**src/rtl/alu_pipe_if.sv**
```systemverilog
// alu_pipe_if: handshake and data bundle for alu_pipe.
//   Upstream side : in_valid/in_ready, operands x/y, ALU controls zx/nx/zy/ny/f/no,
//                   use_acc (x <- accumulator), acc_clr (accumulator treated as reset value).
//   Downstream side: out_valid/out_ready, result o, flags zr/ng/cy/ov.
//   acc           : current accumulator value, driven by the ALU.
// Modport slave is the ALU side; master is the producer/consumer side.
interface alu_pipe_if #(
    parameter int unsigned WIDTH = 8
);
    logic             in_valid;
    logic             in_ready;
    logic [WIDTH-1:0] x;
    logic [WIDTH-1:0] y;
    logic             zx;
    logic             nx;
    logic             zy;
    logic             ny;
    logic             f;
    logic             no;
    logic             use_acc;
    logic             acc_clr;
    logic             out_valid;
    logic             out_ready;
    logic [WIDTH-1:0] o;
    logic             zr;
    logic             ng;
    logic             cy;
    logic             ov;
    logic [WIDTH-1:0] acc;

    modport master (
        output in_valid, x, y, zx, nx, zy, ny, f, no, use_acc, acc_clr, out_ready,
        input  in_ready, out_valid, o, zr, ng, cy, ov, acc
    );

    modport slave (
        input  in_valid, x, y, zx, nx, zy, ny, f, no, use_acc, acc_clr, out_ready,
        output in_ready, out_valid, o, zr, ng, cy, ov, acc
    );
endinterface

```
**src/rtl/alu_pipe.sv**
```systemverilog
// alu_pipe: two-stage pipelined zx/nx/zy/ny/f/no ALU with valid/ready handshake on both
// sides, a chaining accumulator and carry/overflow flags.
//   clk   : rising-edge clock
//   rst_n : asynchronous active-low reset (discards in-flight ops, acc <- ACC_RST)
//   bus   : alu_pipe_if.slave -- input op handshake, result handshake, flags, acc
// S1 only captures the op; S2 computes and registers the result and flags.
module alu_pipe #(
    parameter int unsigned     WIDTH   = 8,
    parameter logic [WIDTH-1:0] ACC_RST = '0
) (
    input  logic       clk,
    input  logic       rst_n,
    alu_pipe_if.slave  bus
);

    localparam int unsigned MSB = WIDTH - 1;

    // Stage 1 registers
    logic             s1_valid_q, s1_valid_d;
    logic [WIDTH-1:0] s1_x_q, s1_x_d;
    logic [WIDTH-1:0] s1_y_q, s1_y_d;
    logic [5:0]       s1_ctrl_q, s1_ctrl_d;  // {zx, nx, zy, ny, f, no}
    logic             s1_use_acc_q, s1_use_acc_d;
    logic             s1_acc_clr_q, s1_acc_clr_d;

    // Stage 2 registers
    logic             out_valid_q, out_valid_d;
    logic [WIDTH-1:0] o_q, o_d;
    logic             zr_q, zr_d;
    logic             ng_q, ng_d;
    logic             cy_q, cy_d;
    logic             ov_q, ov_d;
    logic [WIDTH-1:0] acc_q, acc_d;

    // Handshake
    logic s2_en;
    logic in_ready;
    logic accept;
    logic s2_load;

    assign s2_en    = !out_valid_q || bus.out_ready;
    assign in_ready = !s1_valid_q || s2_en;
    assign accept   = bus.in_valid && in_ready;
    assign s2_load  = s2_en && s1_valid_q;

    // Decoded S1 controls
    logic c_zx, c_nx, c_zy, c_ny, c_f, c_no;
    assign {c_zx, c_nx, c_zy, c_ny, c_f, c_no} = s1_ctrl_q;

    // S2 datapath
    logic [WIDTH-1:0] xs, x1, x2, y1, y2, z, o_new;
    logic [WIDTH:0]   sum;
    logic             cy_new, ov_new;

    always_comb begin
        // acc_clr makes the op see ACC_RST as the accumulator, so a chain can restart
        // without a separate clear cycle.
        xs     = s1_use_acc_q ? (s1_acc_clr_q ? ACC_RST : acc_q) : s1_x_q;
        x1     = c_zx ? '0 : xs;
        x2     = c_nx ? ~x1 : x1;
        y1     = c_zy ? '0 : s1_y_q;
        y2     = c_ny ? ~y1 : y1;
        sum    = {1'b0, x2} + {1'b0, y2};
        z      = c_f ? sum[MSB:0] : (x2 & y2);
        o_new  = c_no ? ~z : z;
        // Flags come from the pre-inversion result so 'no' leaves cy/ov untouched.
        cy_new = c_f & sum[WIDTH];
        ov_new = c_f & (x2[MSB] == y2[MSB]) & (z[MSB] != x2[MSB]);
    end

    // Next-state logic
    always_comb begin
        s1_valid_d   = s1_valid_q;
        s1_x_d       = s1_x_q;
        s1_y_d       = s1_y_q;
        s1_ctrl_d    = s1_ctrl_q;
        s1_use_acc_d = s1_use_acc_q;
        s1_acc_clr_d = s1_acc_clr_q;
        out_valid_d  = out_valid_q;
        o_d          = o_q;
        zr_d         = zr_q;
        ng_d         = ng_q;
        cy_d         = cy_q;
        ov_d         = ov_q;
        acc_d        = acc_q;

        if (accept) begin
            s1_valid_d   = 1'b1;
            s1_x_d       = bus.x;
            s1_y_d       = bus.y;
            s1_ctrl_d    = {bus.zx, bus.nx, bus.zy, bus.ny, bus.f, bus.no};
            s1_use_acc_d = bus.use_acc;
            s1_acc_clr_d = bus.acc_clr;
        end else if (s2_en) begin
            s1_valid_d = 1'b0;
        end

        if (s2_en) begin
            out_valid_d = s1_valid_q;
        end

        if (s2_load) begin
            o_d   = o_new;
            zr_d  = ~|o_new;
            ng_d  = o_new[MSB];
            cy_d  = cy_new;
            ov_d  = ov_new;
            // Accumulator tracks every completed op, giving hazard-free chaining.
            acc_d = o_new;
        end
    end

    always_ff @(posedge clk or negedge rst_n) begin
        if (!rst_n) begin
            s1_valid_q   <= 1'b0;
            s1_x_q       <= '0;
            s1_y_q       <= '0;
            s1_ctrl_q    <= '0;
            s1_use_acc_q <= 1'b0;
            s1_acc_clr_q <= 1'b0;
            out_valid_q  <= 1'b0;
            o_q          <= '0;
            zr_q         <= 1'b0;
            ng_q         <= 1'b0;
            cy_q         <= 1'b0;
            ov_q         <= 1'b0;
            acc_q        <= ACC_RST;
        end else begin
            s1_valid_q   <= s1_valid_d;
            s1_x_q       <= s1_x_d;
            s1_y_q       <= s1_y_d;
            s1_ctrl_q    <= s1_ctrl_d;
            s1_use_acc_q <= s1_use_acc_d;
            s1_acc_clr_q <= s1_acc_clr_d;
            out_valid_q  <= out_valid_d;
            o_q          <= o_d;
            zr_q         <= zr_d;
            ng_q         <= ng_d;
            cy_q         <= cy_d;
            ov_q         <= ov_d;
            acc_q        <= acc_d;
        end
    end

    assign bus.in_ready  = in_ready;
    assign bus.out_valid = out_valid_q;
    assign bus.o         = o_q;
    assign bus.zr        = zr_q;
    assign bus.ng        = ng_q;
    assign bus.cy        = cy_q;
    assign bus.ov        = ov_q;
    assign bus.acc       = acc_q;

endmodule
```
**src/flat_wrapper.sv**
```systemverilog
// flat-port wrapper written by rule: the top's interface ports become plain ports
module alu_pipe_flat 
#(
    parameter int unsigned     WIDTH   = 8,
    parameter logic [WIDTH-1:0] ACC_RST = '0
)
  (clk, rst_n, bus_in_valid, bus_x, bus_y, bus_zx, bus_nx, bus_zy, bus_ny, bus_f, bus_no, bus_use_acc, bus_acc_clr, bus_out_ready, bus_in_ready, bus_out_valid, bus_o, bus_zr, bus_ng, bus_cy, bus_ov, bus_acc);
  alu_pipe_if #(.WIDTH(WIDTH)) bus_i ();
  input  logic clk;
  input  logic rst_n;
  input wire logic [$bits(bus_i.in_valid)-1:0] bus_in_valid;
  input wire logic [$bits(bus_i.x)-1:0] bus_x;
  input wire logic [$bits(bus_i.y)-1:0] bus_y;
  input wire logic [$bits(bus_i.zx)-1:0] bus_zx;
  input wire logic [$bits(bus_i.nx)-1:0] bus_nx;
  input wire logic [$bits(bus_i.zy)-1:0] bus_zy;
  input wire logic [$bits(bus_i.ny)-1:0] bus_ny;
  input wire logic [$bits(bus_i.f)-1:0] bus_f;
  input wire logic [$bits(bus_i.no)-1:0] bus_no;
  input wire logic [$bits(bus_i.use_acc)-1:0] bus_use_acc;
  input wire logic [$bits(bus_i.acc_clr)-1:0] bus_acc_clr;
  input wire logic [$bits(bus_i.out_ready)-1:0] bus_out_ready;
  output wire logic [$bits(bus_i.in_ready)-1:0] bus_in_ready;
  output wire logic [$bits(bus_i.out_valid)-1:0] bus_out_valid;
  output wire logic [$bits(bus_i.o)-1:0] bus_o;
  output wire logic [$bits(bus_i.zr)-1:0] bus_zr;
  output wire logic [$bits(bus_i.ng)-1:0] bus_ng;
  output wire logic [$bits(bus_i.cy)-1:0] bus_cy;
  output wire logic [$bits(bus_i.ov)-1:0] bus_ov;
  output wire logic [$bits(bus_i.acc)-1:0] bus_acc;
  assign bus_i.in_valid = bus_in_valid;
  assign bus_i.x = bus_x;
  assign bus_i.y = bus_y;
  assign bus_i.zx = bus_zx;
  assign bus_i.nx = bus_nx;
  assign bus_i.zy = bus_zy;
  assign bus_i.ny = bus_ny;
  assign bus_i.f = bus_f;
  assign bus_i.no = bus_no;
  assign bus_i.use_acc = bus_use_acc;
  assign bus_i.acc_clr = bus_acc_clr;
  assign bus_i.out_ready = bus_out_ready;
  assign bus_in_ready = bus_i.in_ready;
  assign bus_out_valid = bus_i.out_valid;
  assign bus_o = bus_i.o;
  assign bus_zr = bus_i.zr;
  assign bus_ng = bus_i.ng;
  assign bus_cy = bus_i.cy;
  assign bus_ov = bus_i.ov;
  assign bus_acc = bus_i.acc;
  alu_pipe #(.WIDTH(WIDTH), .ACC_RST(ACC_RST)) u_core (.clk(clk), .rst_n(rst_n), .bus(bus_i));
endmodule
```
**config.mk**
```make
export PLATFORM = asap7
export DESIGN_NAME = alu_pipe_flat
export DESIGN_NICKNAME = d
export VERILOG_FILES = /design/src/rtl/alu_pipe_if.sv /design/src/rtl/alu_pipe.sv /design/src/flat_wrapper.sv
export SDC_FILE = /design/constraint.sdc
export NUM_CORES = 1
export LEC_CHECK = 0
export ABC_CLOCK_PERIOD_IN_PS = 608
export BUFFER_PORTS_ARGS = -buffer_cell BUFx4_ASAP7_75t_R
export CORE_ASPECT_RATIO = 0.75
export CORE_MARGIN = 2.5
export CORE_UTILIZATION = 58
export CORNER = TC
export DETAILED_ROUTE_END_ITERATION = 10
export HOLD_SLACK_MARGIN = 3.0
export MAX_ROUTING_LAYER = M5
export PLACE_DENSITY = 0.83
export SLEW_MARGIN = 40
export SYNTH_ARGS = -nofsm -noshare
export SYNTH_HDL_FRONTEND = slang
export SYNTH_SLANG_ARGS = --single-unit
```
**constraint.sdc**
```tcl
# times in ps, capacitances in fF
create_clock -name clk -period 608 [get_ports clk]
set_input_delay 60.8 -clock clk [delete_from_list [all_inputs] [get_ports clk]]
set_output_delay 60.8 -clock clk [all_outputs]
set_load 10 [all_outputs]
```
==> results of run 1 <==
## worst reg2reg max path, stage by stage (launching register included)
cell and delay, ps:
DFFASRHQNx1 104, INVx1 39, OR4x1 45, NAND2x1 16, XNOR2x2 42, FAx1 27
INVx1 24, AND2x2 26, OA22x2 27, OR2x2 25, NAND2x1 13, OA21x2 28
AND4x1 33, OA21x2 22, AO32x1 23
## through the flow
stage | cells | setup slack [ps]
2_1_floorplan | 342 | 131
3_5_place_dp | 421 | 109
3_3_place_gp | 419 | 122
4_1_cts | 429 | 102
5_1_grt | 429 | 82.5
6_report | 429 | 98.6
## registers in the layout (all words and copies together), names as in the netlist
name / flops
u_core.bus.cy: 1
u_core.bus.ng: 1
u_core.bus.o: 7
u_core.bus.out_valid: 1
u_core.bus.ov: 1
u_core.bus.zr: 1
u_core.s1_acc_clr_q: 1
u_core.s1_ctrl_q: 6
u_core.s1_use_acc_q: 1
u_core.s1_valid_q: 1
u_core.s1_x_q: 8
u_core.s1_y_q: 8
## power by group
part           switching [µW]  internal [µW]  leakage [µW]  total [µW]
Clock                    25.8           21.8       0.00101        47.6
Combinational             162            127        0.0257         289
Sequential               17.8           82.0       0.00644        99.8
## cell usage after synthesis
cell / count
OR3x1: 13
AND3x1: 10
XNOR2x1: 2
TIEHIx1: 1
NAND3x1: 2
OA21x2: 15
NOR2x1: 39
OR2x4: 1
OA22x2: 2
INVx5: 1
BUFx3: 1
XOR2x2: 3
NOR3x1: 2
OR5x2: 1
MAJx2: 2
AOI211x1: 1
INVx1: 25
DFFASRHQNx1: 37
OR5x1: 2
AOI21x1: 4
AND2x2: 11
BUFx2: 22
OAI21x1: 6
AO33x2: 1
AND4x1: 5
OA31x2: 1
AO22x1: 1
AO32x1: 2
NAND2x1: 12
AO21x1: 37
OR4x1: 1
BUFx4f: 1
XNOR2x2: 23
AO221x1: 1
OR2x2: 6
OA211x2: 7
INVx3: 1
FAx1: 1
BUFx6f: 2
AOI221x1: 1
## how the worst max path moves through the flow
stage / depth (start not counted) / startpoint / to
after floorplan: 15 / u_core.s1_ctrl_q[3] / u_core.bus.zr
after global placement: 14 / u_core.s1_ctrl_q[5] / u_core.bus.zr
after detailed placement: 14 / u_core.s1_ctrl_q[5] / u_core.bus.zr
after CTS: 14 / u_core.s1_ctrl_q[5] / u_core.bus.zr
after global routing: 14 / u_core.s1_ctrl_q[5] / u_core.bus.zr
final: 14 / u_core.s1_ctrl_q[5] / u_core.bus.zr
## layer usage
layer  part of all wire [%]  track usage, %
M2                       35            11.5
M3                       48            10.8
M4                       13            2.94
M5                      3.6            1.22
M6                        0               -
M7                        0               -
## cells by family after synthesis
logic type | synth area share, %
simple gates | 24.0
compound gates | 20.5
buf+inv | 8.33
flops | 34.7
xor+xnor | 11.2
fa+ha+maj | 1.15
other cells | 0.108
## layout make-up
cell class                      count  area (µm²)
Clock buffer                        7       0.744
Clock inverter                      1       0.102
Fill cell                         360        19.2
Inverter                           27        1.27
Multi-Input combinational cell    215        23.0
Sequential cell                    37        14.0
Tap cell                           52        1.52
Tie cell                           37        1.62
Timing Repair Buffer               53        5.67
==> impl_metrics.tcl, run 1 <==
set metrics [dict create \
    netlist.top_cell.by_area "DFFASRHQNx1" \
    grt_start_max_net_pins 38 \
    final_common_cell "BUFx4" \
    hpwlAfterDp_um 650 \
    hold_viol 0 \
    postPlaceCellArea_um2 47.1 \
    hold_buffers 0 \
    vias 2830 \
    routed_via_density 6.60 \
    yosysTopAreaCellShare_pct 34.7 \
    dieHeight_um 12.2 \
    start_kind "register" \
    fin_setup_tns_ps 0 \
    hold_ws_ps 13.9 \
    wl_per_cell_um 1.87 \
    synth_area_leaders "DFFASRHQNx1 (35%), XNOR2x2 (9.1%), NOR2x1 (8.4%)" \
    slowest_delay_ps 104 \
    cts_buffer_depth 2 \
    yosys_register_bits 37 \
    p_per_area_nw_per_um2 9100 \
    place_congestion 0.606 \
    ir_drop_mv 4.00 \
    yosysWarnings 1 \
    fmax_mhz 1960 \
    synth.avg_cell_area_um2 0.132 \
    r2r-end "u_core.bus.zr" \
    first_pass_iters 4 \
    grt_pass1_wl_mm 1.28 \
    area_growth_syn_to_layout_pct 18.6 \
    clk_latency_ps 55 \
    fin_area_um2 47.9 \
    drv_slew 0 \
    ant_nets 0 \
    cts_tree "built" \
    yosysSeqAreaShare_pct 34.7 \
    layout_common_cells "BUFx4 (49), NOR2x1 (39), AO21x1 (37), DFFASRHQNx1 (37), TIEHIx1 (37)" \
    cts_buffers 5 \
    m4_length_um 105 \
    crit_chain "INVx1, OR4x1, NAND2x1, XNOR2x2, FAx1, INVx1, AND2x2, OA22x2, OR2x2, NAND2x1, OA21x2, AND4x1, OA21x2, AO32x1" \
    wl_m3_um 382 \
    r2r-start "u_core.s1_ctrl_q[5]" \
    fp.coreArea_um2 67.1 \
    ctsResizeCount 0 \
    leakage_uw 0.0331 \
    fp.dieW_um 14.6 \
    rsz0062_at_grt "false" \
    worstPathRequired_ps 646 \
    pin_count 50 \
    worst_setup_path_end_kind "register" \
    rows 26 \
    drt_iter0_drc 106 \
    grt_usage_pct 7.08 \
    crit_family "simple AND/OR/NAND/NOR gates" \
    m2Wirelength_um 285 \
    synth_cells 306 \
    relSlewSlack_pct 57.4 \
    drv_cap 0 \
    die-area_um2 179 \
    fin_crit_ps 509 \
    tightest_slew_ps 136 \
    grt_pass1_vias 2658 \
    power_uw 436 \
    grt-ovfl-total 0 \
    worst-setup-path-type "register to register" \
    clockRootBuffer "BUFx2" \
    finClkSkew_ps 5.92 \
    antenna_cells 0 \
    postLayoutCoreUtil_pct 71.4 \
    syn-cell-area_um2 40.4 \
    worstHoldPathType "input pin to asynchronous set/reset pin" \
    drc 0 \
    drive_gt1_share_pct 36.1 \
    wirelength_um 803 \
    cts_sinks 37 \
    cp_max_fo 12 \
    reg2reg_slack_ps 99 \
    worst-path-buf-inv 2 \
    synth_cell_type_count 40 \
    htree_levels 2 \
    worstPathArrival_ps 548 \
    crit_slowest_cell "DFFASRHQNx1" \
    outcome "finished, final reports clean" \
    r2r_cells 14 \
    postCtsSetupRepairBufs 0 \
    initial_utilization_pct 60.2 \
    setup_viol 0 \
    post-route-period-util_pct 83.8 \
    clk_pin_slew_worst_paths_ps 39 \
    final_nets 405 \
    io_buffers 49 \
]
(Power assumes the default switching activity.)
==> run 2, diff against run 1 <==
Settings changed: ABC_CLOCK_PERIOD_IN_PS 608 to 500.
Clock period 608 ps to 500 ps, I/O delays scaled along.
==> run 2 against run 1 <==
  * Clock power decreased by 4%
  * Die area unchanged
  * Worst hold slack improved by 0.88 ps
  * Via count increased by 2.2%
  * Sequential cell count unchanged
  * Total power increased by 19%
  * Non-clock buffer count increased by 7
  * Critical path type unchanged
  * Critical endpoint unchanged
  * Largest cell class unchanged
==> impl_metrics.tcl, run 2 (synthesis results as in run 1) <==
set metrics [dict create \
    area_growth_syn_to_layout_pct 19.3 \
    tightest_slew_ps 119 \
    cp_max_fo 8 \
    endpoint "u_core.bus.zr" \
    clk_latency_ps 55 \
    fp.dieW_um 14.6 \
    postPlaceCellArea_um2 47.5 \
    r2r-end "u_core.bus.zr" \
    worstPathArrival_ps 511 \
    first_pass_iters 4 \
    p_per_area_nw_per_um2 10800 \
    fin_area_um2 48.2 \
    drv_slew 0 \
    clockRootBuffer "BUFx2" \
    fill_cells 369 \
    fin_setup_tns_ps 0 \
    initial_utilization_pct 60.2 \
    worstPathRequired_ps 539 \
    hold_viol 0 \
    pin_count 50 \
    wirelength_um 820 \
    leakage_uw 0.0333 \
    io_buffers 49 \
    drv_cap 0 \
    drc 0 \
    cts_tree "built" \
    ctsResizeCount 0 \
    reg2reg_slack_ps 28 \
    setup_viol 0 \
    fmax_mhz 2120 \
    fp.coreArea_um2 67.1 \
    ir_drop_mv 4.56 \
    ant_nets 0 \
    place_congestion 0.628 \
    hpwlAfterDp_um 680 \
    r2r_cells 14 \
    worstHoldPathType "input pin to register" \
    htree_levels 2 \
    clk_pin_slew_worst_paths_ps 39 \
    dieHeight_um 12.2 \
    grt_start_max_net_pins 38 \
    rows 26 \
    start_kind "register" \
    routed_via_density 6.63 \
    drt_iter0_drc 75 \
    power_uw 521 \
    fin_ws_ps 28.0 \
    grt_usage_pct 7.18 \
    grt_pass1_vias 2632 \
    die-area_um2 179 \
    cts_sinks 37 \
    relSlewSlack_pct 62.7 \
    antenna_cells 0 \
    final_common_cell "BUFx4" \
    outcome "finished, final reports clean" \
    worst_setup_path_end_kind "register" \
    drive_gt1_share_pct 37.2 \
    layout_common_cells "BUFx4 (49), NOR2x1 (39), AO21x1 (37), DFFASRHQNx1 (37), TIEHIx1 (37)" \
    finClkSkew_ps 5.83 \
    final_nets 412 \
    cts_buffers 5 \
    worst-setup-path-type "register to register" \
    grt-ovfl-total 0 \
    post-route-period-util_pct 94.4 \
    cts_buffer_depth 2 \
    fin_crit_ps 472 \
    vias 2891 \
    grt_pass1_wl_mm 1.29 \
    wl_per_cell_um 1.88 \
    rsz0062_at_grt "false" \
    r2r-start "u_core.s1_ctrl_q[3]" \
    dp_slack_ps 31.1 \
    postLayoutCoreUtil_pct 71.9 \
    startpoint "u_core.s1_ctrl_q[3]" \
]
==> run 2: cell count changes in the layout (fill, tap and decap cells not counted), sizes merged <==
cell,previous run,this run
BUF,60,66
INV,28,29
==> run 2: layout make-up <==
type                       count  area, µm²  share of cell area (%)
multi-input combinational    215       23.0                    47.7
clock inverter                 2      0.175                   0.363
tap                           52       1.52                    3.14
clock buffer                   6      0.437                   0.907
inverter                      27       1.27                    2.63
timing repair buffer          60       6.20                    12.9
tie                           37       1.62                    3.36
sequential                    37       14.0                    29.1
==> run 2: metal layers <==
metal / routed length (µm) / vias up / global-route usage (%)
M3: 399 / 153 / 11.1
M7: 0 / - / -
M1: - / 1126 / -
M2: 282 / 1583 / 11.7
M4: 109 / 29 / 2.90
M6: 0 / 0 / -
M5: 29 / 0 / 1.19
==> run 2: power by group <==
group	internal, µW	total, µW	switching, µW
clock	14.3	45.7	31.4
sequential	99.7	118	18.0
combinational	156	358	202
total	270	521	251
==> run 2: metrics by stage <==
| stage | std cells | hold slack (ps) |
|---|---|---|
| 2_1_floorplan | 342 | 28.8 |
| 3_3_place_gp | 424 | 56.9 |
| 3_5_place_dp | 426 | 59.3 |
| 4_1_cts | 434 | 3.33 |
| 5_1_grt | 436 | 10.9 |
| 6_report | 436 | 14.8 |
==> run 2: worst max-delay path: stages (launching register included) <==
cell and delay, ps:
DFFASRHQNx1 80, INVx5 19, OR3x1 34, OA211x2 38, OA211x2 43, FAx1 23
INVx1 24, AND2x2 27, OA22x2 27, OR2x2 25, NAND2x1 12, OA21x2 27
AND4x1 32, OA21x2 22, AO32x1 23
==> run 2: worst min-delay path by stage <==
stage | cells after the start | slack (ps) | startpoint | to
floorplan | 0 | 29 | rst_n | u_core.bus.cy
global placement | 1 | 57 | u_core.bus.cy | u_core.bus.cy
detailed placement | 1 | 59 | u_core.bus.cy | u_core.bus.cy
CTS | 2 | 3 | bus_out_ready | u_core.bus.out_valid
global route | 2 | 11 | bus_no | u_core.s1_ctrl_q[0]
finish | 2 | 15 | bus_x[2] | u_core.s1_x_q[2]
==> run 2: repair_timing <==
item                      4_1_cts  5_1_grt
hold buffers                    0        2
hold endpoints to repair        0        2
setup buffers                   0        0
